## config.mk

```make
export PLATFORM = ihp-sg13g2
export DESIGN_NAME = stack_sequencer_flat
export DESIGN_NICKNAME = d
export VERILOG_FILES = /design/src/rtl/pipe_pkg.sv /design/src/rtl/stack_sequencer_if.sv /design/src/rtl/stack_sequencer_stack_pointer.sv /design/src/rtl/stack_sequencer.sv /design/src/flat_wrapper.sv
export SDC_FILE = /design/constraint.sdc
export NUM_CORES = 1
export LEC_CHECK = 0
export BUFFER_PORTS_ARGS = -buffer_cell sg13g2_buf_2
export CORE_ASPECT_RATIO = 0.75
export CORE_MARGIN = 30
export CORE_UTILIZATION = 45
export DETAILED_ROUTE_END_ITERATION = 6
export MAX_ROUTING_LAYER = Metal4
export PLACE_DENSITY = 0.72
export SLEW_MARGIN = 20
export SYNTH_ARGS = -nofsm -noshare
export SYNTH_HDL_FRONTEND = slang
export SYNTH_SLANG_ARGS = --single-unit
```

## constraint.sdc

```tcl
create_clock -name clk -period 1.53 [get_ports clk]
set_input_delay 0.153 -clock clk [delete_from_list [all_inputs] [get_ports clk]]
set_output_delay 0.153 -clock clk [all_outputs]
set_load 0.1 [all_outputs]
```

## src/rtl/pipe_pkg.sv

```systemverilog
// Shared pipeline definitions for the stack sequencer.
// Holds the control-unit sequence codes and the encodings of the sequencer's
// FSM, sequence kind and stack-pointer operation.
package pipe_pkg;

    // Control-unit sequence codes
    localparam logic [1:0] ST_SINGLE  = 2'b00;
    localparam logic [1:0] ST_CALLRET = 2'b10;
    localparam logic [1:0] ST_INTRET  = 2'b11;

    typedef enum logic [2:0] {
        S_IDLE,
        S_PUSH_HI,
        S_PUSH_LO,
        S_PUSH_FL,
        S_POP_F,
        S_POP_A,
        S_POP_B,
        S_FIN
    } seq_state_e;

    // Which sequence is running; selects the branch at PUSH_LO and whether
    // POP_A also restores flags.
    typedef enum logic [1:0] {
        K_CALL,
        K_INT,
        K_RET,
        K_RETI
    } seq_kind_e;

    typedef enum logic [1:0] {
        SP_HOLD,
        SP_PUSH,
        SP_POP
    } sp_op_e;

endpackage

```

## src/rtl/stack_sequencer_if.sv

```systemverilog
// Data-memory port of the stack sequencer.
//   mem_addr  : word address
//   mem_wdata : write data
//   mem_wr    : write strobe
//   mem_rd    : read strobe; mem_rdata is valid the cycle after
//   mem_rdata : read data
// master = sequencer side, slave = memory side.
interface stack_sequencer_if #(
    parameter int ADDR_W = 11
);
    logic [ADDR_W-1:0] mem_addr;
    logic [15:0]       mem_wdata;
    logic              mem_wr;
    logic              mem_rd;
    logic [15:0]       mem_rdata;

    modport master (
        output mem_addr, mem_wdata, mem_wr, mem_rd,
        input  mem_rdata
    );

    modport slave (
        input  mem_addr, mem_wdata, mem_wr, mem_rd,
        output mem_rdata
    );
endinterface

```

## src/rtl/stack_sequencer_stack_pointer.sv

```systemverilog
// Stack pointer register for the stack sequencer.
//   clk, rst_n : clock, async active-low reset (sp returns to SP_INIT)
//   op         : hold / push (sp-1) / pop (sp+1)
//   sp         : current stack pointer
//   push_addr  : address a push writes (sp)
//   pop_addr   : address a pop reads (sp+1, modulo)
//   wrap       : high while the requested op crosses the stack boundary
module stack_pointer
    import pipe_pkg::*;
#(
    parameter int          ADDR_W  = 11,
    parameter int unsigned SP_INIT = 2047
) (
    input  logic              clk,
    input  logic              rst_n,
    input  sp_op_e            op,
    output logic [ADDR_W-1:0] sp,
    output logic [ADDR_W-1:0] push_addr,
    output logic [ADDR_W-1:0] pop_addr,
    output logic              wrap
);

    localparam logic [ADDR_W-1:0] SP_TOP = ADDR_W'(SP_INIT);

    logic [ADDR_W-1:0] sp_q, sp_d;

    assign sp        = sp_q;
    assign push_addr = sp_q;
    assign pop_addr  = sp_q + ADDR_W'(1);

    always_comb begin
        sp_d = sp_q;
        wrap = 1'b0;
        case (op)
            SP_PUSH: begin
                sp_d = sp_q - ADDR_W'(1);
                wrap = (sp_q == '0);
            end
            SP_POP: begin
                sp_d = pop_addr;
                // Popping from the empty-stack position underflows.
                wrap = (sp_q == SP_TOP);
            end
            default: ;
        endcase
    end

    always_ff @(posedge clk or negedge rst_n) begin
        if (!rst_n) sp_q <= SP_TOP;
        else        sp_q <= sp_d;
    end

endmodule

```

## src/rtl/stack_sequencer.sv

```systemverilog
// Multi-cycle executor for CALL/RET and INT/RETI.
// Owns the stack pointer, sequences return-address and flag pushes/pops to
// data memory, stalls the pipeline while busy and issues the PC redirect.
//   clk, rst_n       : clock, async active-low reset (aborts any sequence)
//   start, state     : CU codes valid / sequence code
//   push_pc, pop_pc  : CU CALL / RET-RETI selects
//   interrupt        : level interrupt request
//   ret_pc, call_target, flags_in : operands captured on accept
//   mem              : data-memory port (master)
//   stall            : hold fetch/decode
//   pc_load, pc_out  : PC redirect strobe and value
//   flags_load, flags_out : flag restore strobe and value
//   sp               : stack pointer
//   stack_err        : pulse when a push/pop wraps the stack
module stack_sequencer
    import pipe_pkg::*;
#(
    parameter int          ADDR_W  = 11,
    parameter int unsigned SP_INIT = 2047,
    parameter logic [31:0] INT_VEC = 32'h20
) (
    input  logic              clk,
    input  logic              rst_n,
    input  logic              start,
    input  logic [1:0]        state,
    input  logic              push_pc,
    input  logic              pop_pc,
    input  logic              interrupt,
    input  logic [31:0]       ret_pc,
    input  logic [31:0]       call_target,
    input  logic [2:0]        flags_in,
    stack_sequencer_if.master mem,
    output logic              stall,
    output logic              pc_load,
    output logic [31:0]       pc_out,
    output logic              flags_load,
    output logic [2:0]        flags_out,
    output logic [ADDR_W-1:0] sp,
    output logic              stack_err
);

    seq_state_e  fsm_q, fsm_d;
    seq_kind_e   kind_q, kind_d, go_kind;
    logic        int_pend_q, int_pend_d;
    logic [31:0] ret_pc_q, ret_pc_d;
    logic [31:0] target_q, target_d;
    logic [2:0]  flags_q, flags_d;
    logic [15:0] lo_q, lo_d;
    logic        go;

    sp_op_e            sp_op;
    logic [ADDR_W-1:0] push_addr, pop_addr;
    logic              sp_wrap;

    logic [ADDR_W-1:0] addr_c;
    logic [15:0]       wdata_c;
    logic              wr_c, rd_c;

    stack_pointer #(
        .ADDR_W  (ADDR_W),
        .SP_INIT (SP_INIT)
    ) u_sp (
        .clk       (clk),
        .rst_n     (rst_n),
        .op        (sp_op),
        .sp        (sp),
        .push_addr (push_addr),
        .pop_addr  (pop_addr),
        .wrap      (sp_wrap)
    );

    always_comb begin
        fsm_d      = fsm_q;
        kind_d     = kind_q;
        int_pend_d = int_pend_q;
        ret_pc_d   = ret_pc_q;
        target_d   = target_q;
        flags_d    = flags_q;
        lo_d       = lo_q;
        go         = 1'b0;
        go_kind    = K_CALL;
        sp_op      = SP_HOLD;
        addr_c     = '0;
        wdata_c    = '0;
        wr_c       = 1'b0;
        rd_c       = 1'b0;
        pc_load    = 1'b0;
        pc_out     = '0;
        flags_load = 1'b0;
        flags_out  = '0;

        // Accept decode; interrupts take priority over the CU codes.
        if (fsm_q == S_IDLE) begin
            if (int_pend_q || interrupt) begin
                go      = 1'b1;
                go_kind = K_INT;
            end else if (start) begin
                case (state)
                    ST_CALLRET: begin
                        if (push_pc) begin
                            go      = 1'b1;
                            go_kind = K_CALL;
                        end else if (pop_pc) begin
                            go      = 1'b1;
                            go_kind = K_RET;
                        end
                    end
                    ST_INTRET: begin
                        if (pop_pc) begin
                            go      = 1'b1;
                            go_kind = K_RETI;
                        end
                    end
                    ST_SINGLE: ;
                    default:   ;
                endcase
            end
        end else if (interrupt) begin
            // Remember the request; it is taken once the sequence ends.
            int_pend_d = 1'b1;
        end

        if (go) begin
            kind_d   = go_kind;
            ret_pc_d = ret_pc;
            target_d = call_target;
            flags_d  = flags_in;
            if (go_kind == K_INT) int_pend_d = 1'b0;
            case (go_kind)
                K_CALL, K_INT: fsm_d = S_PUSH_HI;
                K_RET:         fsm_d = S_POP_A;
                default:       fsm_d = S_POP_F;
            endcase
        end

        case (fsm_q)
            S_PUSH_HI: begin
                wr_c    = 1'b1;
                addr_c  = push_addr;
                wdata_c = ret_pc_q[31:16];
                sp_op   = SP_PUSH;
                fsm_d   = S_PUSH_LO;
            end
            S_PUSH_LO: begin
                wr_c    = 1'b1;
                addr_c  = push_addr;
                wdata_c = ret_pc_q[15:0];
                sp_op   = SP_PUSH;
                if (kind_q == K_CALL) begin
                    pc_load = 1'b1;
                    pc_out  = target_q;
                    fsm_d   = S_IDLE;
                end else begin
                    fsm_d   = S_PUSH_FL;
                end
            end
            S_PUSH_FL: begin
                wr_c    = 1'b1;
                addr_c  = push_addr;
                wdata_c = {13'b0, flags_q};
                sp_op   = SP_PUSH;
                pc_load = 1'b1;
                pc_out  = INT_VEC;
                fsm_d   = S_IDLE;
            end
            S_POP_F: begin
                rd_c   = 1'b1;
                addr_c = pop_addr;
                sp_op  = SP_POP;
                fsm_d  = S_POP_A;
            end
            S_POP_A: begin
                rd_c   = 1'b1;
                addr_c = pop_addr;
                sp_op  = SP_POP;
                // For RETI the flag word read in POP_F is on rdata now.
                if (kind_q == K_RETI) begin
                    flags_load = 1'b1;
                    flags_out  = mem.mem_rdata[2:0];
                end
                fsm_d  = S_POP_B;
            end
            S_POP_B: begin
                rd_c   = 1'b1;
                addr_c = pop_addr;
                sp_op  = SP_POP;
                lo_d   = mem.mem_rdata;
                fsm_d  = S_FIN;
            end
            S_FIN: begin
                pc_load = 1'b1;
                pc_out  = {mem.mem_rdata, lo_q};
                fsm_d   = S_IDLE;
            end
            default: ;
        endcase
    end

    assign stall         = (fsm_q != S_IDLE) || go;
    assign stack_err     = sp_wrap;
    assign mem.mem_addr  = addr_c;
    assign mem.mem_wdata = wdata_c;
    assign mem.mem_wr    = wr_c;
    assign mem.mem_rd    = rd_c;

    always_ff @(posedge clk or negedge rst_n) begin
        if (!rst_n) begin
            fsm_q      <= S_IDLE;
            kind_q     <= K_CALL;
            int_pend_q <= 1'b0;
            ret_pc_q   <= '0;
            target_q   <= '0;
            flags_q    <= '0;
            lo_q       <= '0;
        end else begin
            fsm_q      <= fsm_d;
            kind_q     <= kind_d;
            int_pend_q <= int_pend_d;
            ret_pc_q   <= ret_pc_d;
            target_q   <= target_d;
            flags_q    <= flags_d;
            lo_q       <= lo_d;
        end
    end

endmodule

```

## src/flat_wrapper.sv

```systemverilog
// flat-port wrapper written by rule: the top's interface ports become plain ports
module stack_sequencer_flat import pipe_pkg::*;
#(
    parameter int          ADDR_W  = 11,
    parameter int unsigned SP_INIT = 2047,
    parameter logic [31:0] INT_VEC = 32'h20
)
  (clk, rst_n, start, state, push_pc, pop_pc, interrupt, ret_pc, call_target, flags_in, stall, pc_load, pc_out, flags_load, flags_out, sp, stack_err, mem_mem_addr, mem_mem_wdata, mem_mem_wr, mem_mem_rd, mem_mem_rdata);
  stack_sequencer_if #(.ADDR_W(ADDR_W)) mem_i ();
  input  logic clk;
  input  logic rst_n;
  input  logic start;
  input  logic [1:0] state;
  input  logic push_pc;
  input  logic pop_pc;
  input  logic interrupt;
  input  logic [31:0] ret_pc;
  input  logic [31:0] call_target;
  input  logic [2:0] flags_in;
  output logic stall;
  output logic pc_load;
  output logic [31:0] pc_out;
  output logic flags_load;
  output logic [2:0] flags_out;
  output logic [ADDR_W-1:0] sp;
  output logic stack_err;
  output wire logic [$bits(mem_i.mem_addr)-1:0] mem_mem_addr;
  output wire logic [$bits(mem_i.mem_wdata)-1:0] mem_mem_wdata;
  output wire logic [$bits(mem_i.mem_wr)-1:0] mem_mem_wr;
  output wire logic [$bits(mem_i.mem_rd)-1:0] mem_mem_rd;
  input wire logic [$bits(mem_i.mem_rdata)-1:0] mem_mem_rdata;
  assign mem_mem_addr = mem_i.mem_addr;
  assign mem_mem_wdata = mem_i.mem_wdata;
  assign mem_mem_wr = mem_i.mem_wr;
  assign mem_mem_rd = mem_i.mem_rd;
  assign mem_i.mem_rdata = mem_mem_rdata;
  stack_sequencer #(.ADDR_W(ADDR_W), .SP_INIT(SP_INIT), .INT_VEC(INT_VEC)) u_core (.clk(clk), .rst_n(rst_n), .start(start), .state(state), .push_pc(push_pc), .pop_pc(pop_pc), .interrupt(interrupt), .ret_pc(ret_pc), .call_target(call_target), .flags_in(flags_in), .mem(mem_i), .stall(stall), .pc_load(pc_load), .pc_out(pc_out), .flags_load(flags_load), .flags_out(flags_out), .sp(sp), .stack_err(stack_err));
endmodule
```

# Yosys cells after proc, flatten, opt, wreduce, memory -nomap -nowiden
# Index checks and enable logic that the tools add are counted.
[op_classes]
reduce_logical = 13
n_eq_ne = 15
n_addsub = 2
n_mux = 36
[op_table]
columns = ["operator", "count"]
rows = [
  ["32-bit case mux with 3 select lines", 1],
  ["16-bit case mux with 3 select lines", 1],
  ["11-bit case mux with 2 select lines", 2],
  ["32-bit two-way mux", 1],
  ["3-bit case mux with 6 select lines", 1],
  ["1-bit two-way mux", 14],
  ["2-bit two-way mux", 7],
  ["3-bit equality test, second input constant", 4],
  ["11-bit by 1-bit adder with 11-bit output, second input constant", 1],
  ["11-bit equality test, second input constant", 1],
  ["11-bit logical NOT", 1],
  ["11-bit by 1-bit subtractor with 11-bit output, second input constant", 1],
  ["2-bit equality test, second input constant", 5],
  ["3-bit two-way mux", 3],
  ["2-bit case mux with 2 select lines", 2],
  ["7-bit nonzero test", 1],
  ["3-bit by 2-bit equality test with 1-bit output, second input constant", 2],
  ["1-bit case mux with 2 select lines", 3],
  ["3-bit case mux with 2 select lines", 1],
  ["3-bit OR reduction", 2],
  ["2-bit by 1-bit equality test with 1-bit output, second input constant", 2],
  ["2-bit logical NOT", 2],
  ["2-bit OR reduction", 2],
  ["3-bit by 1-bit equality test with 1-bit output, second input constant", 1],
  ["4 further kinds", 5],
]
[word_totals]
elab_cells = 74
out_inout_bits = 79
reg_bits = 100

# Depth between registers and ports, before layout
# Gate-level depths: netlist of the first run.
[depth]
ltp_word = 11
ltp_mapped = 8
mapped_depth_nobuf = 6

# By module
# A second synthesis of the first run with hierarchy kept.
[hier_totals]
cells_unflattened = 468
area_unflattened_um2 = 9029.8
[by_module_without_submodules]
columns = ["mod", "cells_each", "seq_area_each_um2", "area_each_um2", "instances"]
rows = [
  ["stack_sequencer", 367, 4360.0, 7587.4, 1],
  ["stack_pointer", 101, 538.9, 1442.4, 1],
]

# Worst setup path before layout of the first run
# Ideal clock, no wire load.
[synth_timing]
kind = "reg2out"
start = "reg u_core.fsm_q[2]"
end = "out flags_out[0]"
t_arrival_ns = 1.694
setup_slack_ns = -0.317
path_stages_with_launch = 6
required_time_ns = 1.377
path_cell_list = "dfrbpq_1 > buf_8 > buf_1 > nand4_1 > nor2_1 > and2_1"
[synth_between]
elab_chain_len = 2
[synth_rtl]
columns = ["item", "line_no", "rtl"]
rows = [
  ["start: declaration", "stack_sequencer.sv:42", "seq_state_e fsm_q, fsm_d;"],
  ["start signal: assignment", "stack_sequencer.sv:216", "fsm_q <= fsm_d;"],
  ["3-bit equality test", "stack_sequencer.sv:136", "case (fsm_q)"],
  ["3-bit two-way mux", "stack_sequencer.sv:136", ""],
  ["end: declaration", "flat_wrapper.sv:24", "output logic [2:0] flags_out;"],
]
# Every way passes these cells.

# Final worst setup path of the first run
[layout_timing]
start = "reg u_core.u_sp.sp_q[0], in the netlist u_core.u_sp.push_addr[0]"
end = "out mem_mem_addr[9]"
[layout_between]
elab_chain_len = 2
[layout_rtl]
columns = ["item", "line_no", "rtl"]
rows = [
  ["start: declaration", "stack_sequencer_stack_pointer.sv:25", "logic [ADDR_W-1:0] sp_q, sp_d;"],
  ["start signal: assignment", "stack_sequencer_stack_pointer.sv:50", "else sp_q <= sp_d;"],
  ["11-bit by 1-bit adder with 11-bit output", "stack_sequencer_stack_pointer.sv:29", "assign pop_addr = sp_q + ADDR_W'(1);"],
  ["11-bit case mux with 2 select lines", "stack_sequencer.sv:136", ""],
  ["end: declaration", "flat_wrapper.sv:27", "output wire logic [$bits(mem_i.mem_addr)-1:0] mem_mem_addr;"],
]
# Every way passes these cells.

==> qor.yml, run 1 <==
grt_start_max_net_pins: 17
tritoncts_num_sinks: 100
r2r_setup_slack_ns: 0.20
setup_viol: 7
fin_util_pct: 68.7
ctsLongestPathBuffers: 2
gr-total-overflow: 0
cp_slowest_stage_delay_ns: 0.25
drc: 0
rr_endpoint: "u_core.ret_pc_q[3]"
route.metal3.wl_mm: 11.7
wl_metal2_mm: 12.7
worst_slew_pin_slew_ns: 0.276
hp-class: "primary input to register"
area_growth_pct: 47.9
slowest_stage: "nor4_2"
drv_fanout: 1
cts_tree: "done"
vias: 4397
grt_antenna_before_repair: 0
routed_via_density: 6.11
die_w_um: 226
ys_warn_count: 1
cts_made_buffers: 17
hold_buffers: 0
root_buffer: "buf_8"
start_util_pct: 46.5
row_count: 32
tns_ns: -0.296
drtIter0Drc: 235
clk_latency_ns: 0.29
fillCellCount: 888
synth_cell_type_count: 33
powerDensity_mw_per_mm2: 1200
cp_cell_sequence: "nor4_2 > buf_1 > nand2_2 > o21ai_1 > a21oi_1 > a21o_2 > buf_16"
worstHoldPathCells: 2
post_drt_wl_per_cell_um: 34.8
critPathKind: "register to output pin"
violations: "fanout limit, setup timing"
first_pass_iters: 6
crit_family: "compound AO/OA/AOI/OAI gates"
yosys.area.top_type_share_pct: 52.6
hold_viol: 0
min_period_over_period_pct: 107
drive_above_1_share_pct: 38.3
yosysMostFrequentCell: "dfrbpq_1"
rsz0062_at_grt: "true"
ys_seq_elements: 100
power_mw: 16.5
layout_min_cycle_time_ns: 1.63
r2r_cells: 7
cp.arrival_ns: 1.48
dp_hpwl_mm: 19.9
grt_pass1_vias: 4617
wl_metal4_um: 681
yosysTopAreaCell: "dfrbpq_1"
holdCritStartpoint: "call_target[6]"
finalMaxSlewViolations: 0
ant_nets: 0
status: "finished, violations left"
ioPinCount: 170
vdd_drop_max_mv: 11.9
crit_path_start_kind: "register"
htreeDepth: 4
relSlewSlack_pct: 89.0
critPathRequiredTime_ns: 1.38
end_kind: "output pin"
die_area_mm2: 0.0417
drt_wl_total_mm: 25.1
cts.clk_slew.worst_paths_ns: 0.03
power.leakage_nw: 550
min_to: "u_core.target_q[6]"
num_antenna_cells: 0
stdcell_count: 720
tap_cells: 0
track_usage_pct: 10.5
yosys-top-cells-count: "100 x dfrbpq_1, 87 x mux2_1, 49 x a22oi_1, 45 x inv_1, 35 x nor2_1"
fin_ws_ns: -0.102
synthFlopType: "dfrbpq_1"
worstPathMaxFanout: 5
avgSynthCellArea_um2: 19.8
grt_pass1_wl_mm: 35.1
portBuffers: 169
dp_cells: 666
finalNetCount: 801
critPathBufInv: 2
die_h_um: 185
max_cap_viol_count: 0
r2r_start: "u_core.fsm_q[0]"
synthesis.nets: 562
cp.depth: 7
ys_top_cells_by_area: "dfrbpq_1 53%, mux2_1 17%, a22oi_1 5.7%"
postSynthCellCount: 471
seq_area_frac_synth_pct: 52.6
synth_area_mm2: 0.00931
fmax_mhz: 613
fp.coreArea_mm2: 0.0200
finalClockSkew_ns: 0.00386
place_congestion: 0.748
timing repair:
action                                 CTS  global route
setup buffers                            9            17
cloned                                   0             0
pin swaps                                9            15
setup endpoints to repair               62            55
resized for setup                       20            55
endpoints found under the hold margin    0             0
registers in the layout, indices dropped and copies added (netlist names):
name and cells:
u_core.ret_pc_q 32, u_core.target_q 32, u_core.lo_q 16, u_core.kind_q 2, u_core.fsm_q 3, u_core.flags_q 3
u_core.int_pend_q 1, u_core.u_sp.push_addr 11
placed cells by master (no fill, tap or decap), types with 2 or more instances in the layout:
cell type / synthesis / routed
a21o_1: 5 / 4
a21oi_1: 20 / 15
a21oi_2: 0 / 5
a22oi_1: 49 / 49
and2_1: 5 / 5
buf_1: 7 / 63
buf_16: 2 / 59
buf_2: 15 / 127
buf_4: 7 / 14
buf_8: 10 / 15
dfrbpq_1: 100 / 92
dfrbpq_2: 0 / 8
inv_1: 45 / 42
inv_2: 2 / 15
mux2_1: 87 / 87
nand2_1: 11 / 9
nand2_2: 2 / 4
nand3_1: 5 / 5
nand3b_1: 2 / 2
nand4_1: 5 / 5
nor2_1: 35 / 22
nor2_2: 3 / 16
nor2b_2: 1 / 3
nor3_1: 7 / 6
nor3_2: 3 / 4
nor4_2: 1 / 2
o21ai_1: 16 / 16
or2_1: 3 / 3
or4_1: 4 / 4
xnor2_1: 11 / 11
routing by layer:
metal / GRT usage [%] / share of wire (%) / up-vias
Metal1: - / - / 2206
Metal2: 17.7 / 51 / 2096
Metal4: 0.0424 / 2.7 / 0
Metal5: - / 0 / -
Metal3: 13.0 / 47 / 95
cell families after synthesis:
| logic type | Yosys count | synth area share [%] |
|---|---|---|
| buf+inv | 88 | 9.39 |
| xor+xnor | 11 | 1.72 |
| simple gates | 95 | 9.41 |
| flops | 100 | 52.6 |
| mux | 87 | 17.0 |
| compound gates | 90 | 9.90 |
worst max path at each step:
stage / from / endpoint
after floorplan: u_core.u_sp.push_addr[3] / stack_err
after detailed placement: u_core.fsm_q[1] / pc_out[30]
after global placement: u_core.fsm_q[1] / mem_mem_wdata[5]
after global routing: u_core.u_sp.push_addr[0] / mem_mem_addr[9]
final: u_core.u_sp.push_addr[0] / mem_mem_addr[9]
after CTS: u_core.u_sp.push_addr[1] / mem_mem_addr[7]
power by group:
part | internal (mW) | switching, mW
Sequential | 5.35 | 0.597
Combinational | 3.47 | 4.72
Clock | 1.59 | 0.783
final cells by class:
cell class | instances | area (µm²) | share of cell area (%)
clock buffer | 17 | 749 | 5.44
timing repair buffer | 261 | 4090 | 29.7
inverter | 47 | 301 | 2.19
sequential | 100 | 4910 | 35.7
clock inverter | 12 | 65.3 | 0.474
multi-input combinational | 283 | 3650 | 26.5
through the flow:
stage          hold slack (ns)  cell area (µm²)  setup slack, ns
2_1_floorplan            0.250             9390          0.00436
3_3_place_gp             0.291            12400            0.190
3_5_place_dp             0.293            12400            0.105
4_1_cts                 0.0194            13400          0.00314
5_1_grt                 0.0190            13800           -0.189
6_report                0.0481            13800           -0.102
Power figures use the tool's default switching activity.
==> run 2, diff against run 1 <==
--- a/config.mk
+++ b/config.mk
@@ -12,6 +12,7 @@
 export DETAILED_ROUTE_END_ITERATION = 6
 export MAX_ROUTING_LAYER = Metal4
 export PLACE_DENSITY = 0.72
+export SKIP_CTS_REPAIR_TIMING = 1
 export SLEW_MARGIN = 20
 export SYNTH_ARGS = -nofsm -noshare
 export SYNTH_HDL_FRONTEND = slang
==> qor.yml, run 2 (same netlist as run 1, synthesis figures left out) <==
status: "finished, violations left"  # unchanged
violations: "fanout limit, setup timing"  # unchanged
portBuffers: 169  # unchanged
drive_above_1_share_pct: 39.4  # was 38.3%
fp.coreArea_mm2: 0.0200  # unchanged
end_kind: "output pin"  # unchanged
rsz0062_at_grt: "true"  # unchanged
tritoncts_num_sinks: 100  # unchanged
final_common_cell: "buf_2"  # unchanged
stdcell_count: 719  # was 720
relSlewSlack_pct: 89.1  # was 89.0%
root_buffer: "buf_8"  # unchanged
row_count: 32  # unchanged
start_util_pct: 46.5  # unchanged
layout_min_cycle_time_ns: 1.59  # was 1.63 ns
fmax_mhz: 627  # was 613 MHz
fin_util_pct: 68.7  # about the same
tap_cells: 0  # unchanged
worstPathMaxFanout: 6  # was 5
powerDensity_mw_per_mm2: 1200  # about the same
setup_viol: 4  # was 7
finalNetCount: 800  # was 801
power_mw: 16.5  # about the same
reg_top3: "u_core.ret_pc_q (32), u_core.target_q (32), u_core.lo_q (16)"  # unchanged
grt_start_max_net_pins: 17  # unchanged
clk_latency_ns: 0.29  # about the same
tns_ns: -0.130  # was -0.296 ns
grt_pass1_vias: 4599  # was 4617
postLayoutCellArea_mm2: 0.0138  # about the same
vdd_drop_max_mv: 9.77  # was 11.9 mV
ctsLongestPathBuffers: 2  # unchanged
die_h_um: 185  # unchanged
gr-total-overflow: 0  # unchanged
htreeDepth: 4  # unchanged
grt_antenna_before_repair: 0  # unchanged
hold_viol: 0  # unchanged
cts.clk_slew.worst_paths_ns: 0.03  # about the same
layout_common_cells: "124 x buf_2, 90 x dfrbpq_1, 87 x mux2_1"  # was 127 x buf_2, 92 x dfrbpq_1, 87 x mux2_1
critPathRequiredTime_ns: 1.38  # about the same
finalMaxSlewViolations: 0  # unchanged
routed_via_density: 6.11  # about the same
drtIter0Drc: 215  # was 235
fin_ws_ns: -0.0640  # was -0.102 ns
post_drt_wl_per_cell_um: 34.6  # was 34.8 µm
die_w_um: 226  # unchanged
power.leakage_nw: 551  # was 550 nW
crit_path_start_kind: "register"  # unchanged
first_pass_iters: 4  # was 6
drv_fanout: 1  # unchanged
max_cap_viol_count: 0  # unchanged
place_congestion: 0.748  # unchanged
dp_cells: 666  # unchanged
cts_tree: "done"  # unchanged
num_antenna_cells: 0  # unchanged
drc: 0  # unchanged
track_usage_pct: 10.4  # was 10.5%
vias: 4393  # was 4397
grt_pass1_wl_mm: 34.8  # was 35.1 mm
worst_slew_pin_slew_ns: 0.274  # was 0.276 ns
dp_hpwl_mm: 19.9  # unchanged
drt_wl_total_mm: 24.9  # was 25.1 mm
hold_ws_ns: 0.0476  # was 0.0481 ns
finalClockSkew_ns: 0.00417  # was 0.00386 ns
cp.arrival_ns: 1.44  # was 1.48 ns
die_area_mm2: 0.0417  # unchanged
hp-class: "primary input to register"  # unchanged
critPathKind: "register to output pin"  # unchanged
placed_area_mm2: 0.0124  # unchanged
ant_nets: 0  # unchanged
ioPinCount: 170  # unchanged
cts_made_buffers: 17  # unchanged
dp_worst_setup_slack_ns: 0.105  # unchanged
area_growth_pct: 47.8  # was 47.9%
min_period_over_period_pct: 104  # was 107%
## run 2: path summary, 6_finish.rpt
check                           cells after the start                   endpoint                      start  slack (ns)
worst max register to register                      7         u_core.ret_pc_q[3]            u_core.fsm_q[0]        0.20
worst min-delay path                                2         u_core.target_q[6]             call_target[6]        0.05
max in group asynchronous                           3        u_core.target_q[10]                      rst_n        0.90
min in group asynchronous                           1            u_core.lo_q[11]                      rst_n        0.11
worst min register to register                      1  u_core.u_sp.push_addr[10]  u_core.u_sp.push_addr[10]        0.31
worst max-delay path                                7            mem_mem_addr[9]   u_core.u_sp.push_addr[3]       -0.06
## run 2: final cells by class
cell class / count / area, µm²
fill: 885 / 6270
clock buffer: 17 / 749
clock inverter: 12 / 65.3
sequential: 100 / 4920
inverter: 47 / 310
timing repair buffer: 260 / 4070
multi-input combinational: 283 / 3650
## run 2: report_power, final
group | switching (mW) | internal (mW) | total, mW
combinational | 4.72 | 3.44 | 8.16
clock | 0.788 | 1.59 | 2.38
sequential | 0.600 | 5.36 | 5.96
## run 2: metal layers
metal   vias to the layer above  GRT usage (%)  wire length, µm
Metal1                     2200              -                -
Metal2                     2109           17.5            12700
Metal3                       84           12.9            11700
Metal4                        0         0.0636              457
Metal5                        -              -                0
## run 2: worst max-delay path: stages, from the launching register on
cell and delay [ns]:
dfrbpq_2 0.21, nor4_2 0.21, buf_1 0.14, nand2_2 0.08, o21ai_1 0.12, a21oi_1 0.10
a21o_2 0.18, buf_16 0.10
==> run 3, diff against run 2 <==
==> constraint.sdc (replaced) <==
create_clock -name clk -period 1.9 [get_ports clk]
set_input_delay 0.19 -clock clk [delete_from_list [all_inputs] [get_ports clk]]
set_output_delay 0.19 -clock clk [all_outputs]
set_load 0.1 [all_outputs]
==> qor.yml, run 3 (same netlist as run 1, synthesis figures left out) <==
setup_viol: 0  # was 4
drt_wl_total_mm: 23.0  # was 24.9 mm
tap_cells: 0  # unchanged
worstHoldPathCells: 2  # unchanged
htreeDepth: 4  # unchanged
route.metal3.wl_mm: 10.6  # was 11.7 mm
cp.arrival_ns: 1.58  # was 1.44 ns
die_h_um: 185  # unchanged
holdCritStartpoint: "call_target[3]"  # was call_target[6]
die_area_mm2: 0.0417  # unchanged
final_common_cell: "buf_2"  # unchanged
max_cap_viol_count: 0  # unchanged
min_period_over_period_pct: 92.9
dp_hpwl_mm: 19.2  # was 19.9 mm
grt_pass1_wl_mm: 34.0  # was 34.8 mm
critPathKind: "register to output pin"  # unchanged
hold_viol: 0  # unchanged
grt_start_max_net_pins: 17  # unchanged
cts_made_buffers: 17  # unchanged
drive_above_1_share_pct: 30.4  # was 39.4%
finalNetCount: 774  # was 800
worstSetupStartpoint: "u_core.u_sp.push_addr[1]"  # was u_core.u_sp.push_addr[3]
critPathRequiredTime_ns: 1.71  # was 1.38 ns
first_pass_iters: 4  # unchanged
wl_metal2_mm: 12.1  # was 12.7 mm
reg_top3: "u_core.ret_pc_q (32), u_core.target_q (32), u_core.lo_q (16)"  # unchanged
worstPathMaxFanout: 7  # was 6
fp.coreArea_mm2: 0.0200  # unchanged
min_to: "u_core.target_q[3]"  # was u_core.target_q[6]
clk_latency_ns: 0.29  # about the same
routed_via_density: 6.01  # was 6.11
rsz0062_at_grt: "false"  # was true
area.sequential_mm2: 0.00490  # was 0.00492 mm²
gr-total-overflow: 0  # unchanged
wl_metal4_um: 311  # was 457 µm
violations: "fanout limit"  # was fanout limit, setup timing
cp_slowest_stage_delay_ns: 0.26  # was 0.21 ns
r2r_cells: 6  # was 7
grt_pass1_vias: 4579  # was 4599
crit_family: "simple AND/OR/NAND/NOR gates"  # was compound AO/OA/AOI/OAI gates
rr_endpoint: "u_core.ret_pc_q[0]"  # was u_core.ret_pc_q[3]
cp_cell_sequence: "nor4_2 > nand4_1 > buf_1 > nor2b_2 > nor2_1 > nor2_1 > buf_2"  # was nor4_2 > buf_1 > nand2_2 > o21ai_1 > a21oi_1 > a21o_2 > buf_16
tns_ns: 0  # was -0.130 ns
track_usage_pct: 10.1  # was 10.4%
layout_min_cycle_time_ns: 1.77
cts.clk_slew.worst_paths_ns: 0.03  # about the same
status: "finished, violations left"  # unchanged
dp_worst_setup_slack_ns: 0.345  # was 0.105 ns
r2r_setup_slack_ns: 0.36  # was 0.20 ns
cts_tree: "done"  # unchanged
ant_nets: 0  # unchanged
start_util_pct: 46.5  # unchanged
crit_path_start_kind: "register"  # unchanged
powerDensity_mw_per_mm2: 993  # was 1200 mW/mm²
hp-class: "primary input to register"  # unchanged
ctsLongestPathBuffers: 2  # unchanged
worst_slew_pin_slew_ns: 0.274  # about the same
tritoncts_num_sinks: 100  # unchanged
relSlewSlack_pct: 89.1  # about the same
slowest_stage: "nor4_2"  # was dfrbpq_2
post_drt_wl_per_cell_um: 33.2  # was 34.6 µm
row_count: 32  # unchanged
critPathBufInv: 2  # unchanged
fin_ws_ns: 0.135  # was -0.0640 ns
drv_fanout: 1  # unchanged
layout_common_cells: "164 x buf_2, 100 x dfrbpq_1, 87 x mux2_1"  # was 124 x buf_2, 90 x dfrbpq_1, 87 x mux2_1
r2r_start: "u_core.fsm_q[0]"  # unchanged
portBuffers: 169  # unchanged
num_antenna_cells: 0  # unchanged
root_buffer: "buf_8"  # unchanged
crit_path_frequent_cell: "nor2_1"
finalClockSkew_ns: 0.00347  # was 0.00417 ns
finalMaxSlewViolations: 0  # unchanged
fmax_mhz: 567
drtIter0Drc: 196  # was 215
grt_antenna_before_repair: 0  # unchanged
ioPinCount: 170  # unchanged
die_w_um: 226  # unchanged
drc: 0  # unchanged
power.leakage_nw: 605  # was 551 nW
highest_layer: "Metal4"  # unchanged
place_congestion: 0.731  # was 0.748
fillCellCount: 1016  # was 885
vdd_drop_max_mv: 20.2  # was 9.77 mV
vias: 4168  # was 4393
power_mw: 11.9  # was 16.5 mW
area_growth_pct: 28.2  # was 47.8%
end_kind: "output pin"  # unchanged
multi_input_area_mm2: 0.00354  # was 0.00365 mm²
==> run 3: final cells by class <==
type                    count  share of cell area, %
clock inverters            12                  0.547
clock buffers              17                   6.28
multi-input cells         283                   29.7
flip-flops and latches    100                   41.1
inverters                  47                   2.19
repair buffers            234                   20.3
==> run 3: worst max-delay path by stage <==
stage                             end  slack (ns)  depth (start not counted)
finish               mem_mem_addr[10]        0.13                          7
global route         mem_mem_addr[10]        0.01                          7
CTS                 mem_mem_wdata[11]        0.01                          6
detailed placement  mem_mem_wdata[11]        0.35                          6
global placement     mem_mem_wdata[5]        0.38                          6
floorplan                flags_out[0]        0.02                          5
==> run 3: per-layer routing <==
| layer | up-vias | track usage, % |
|---|---|---|
| Metal5 | - | - |
| Metal4 | 0 | 0 |
| Metal3 | 61 | 12.0 |
| Metal2 | 1959 | 17.8 |
| Metal1 | 2148 | - |
==> run 3: worst register-to-register path: cells and delay by family, from the launching register on <==
kind	cells	stage delay (ns)
buf+inv	3	0.61
flops	1	0.25
mux	1	0.21
simple gates	2	0.36
==> run 3: power breakdown <==
part | switching [mW] | internal [mW] | total [mW]
sequential | 0.467 | 4.30 | 4.76
clock | 0.625 | 1.28 | 1.90
combinational | 3.49 | 1.70 | 5.19
total | 4.58 | 7.28 | 11.9
==> run 3: through the flow <==
stage	area, µm²	hold WS [ns]	instances	util (%)
CTS	11900	0.0599	689	59.3
finish	11900	0.0846	693	59.6
detailed placement	11100	0.302	660	55.2
floorplan	9310	0.271	471	-
global route	11900	0.0560	693	59.6
global placement	11100	0.287	660	55.2
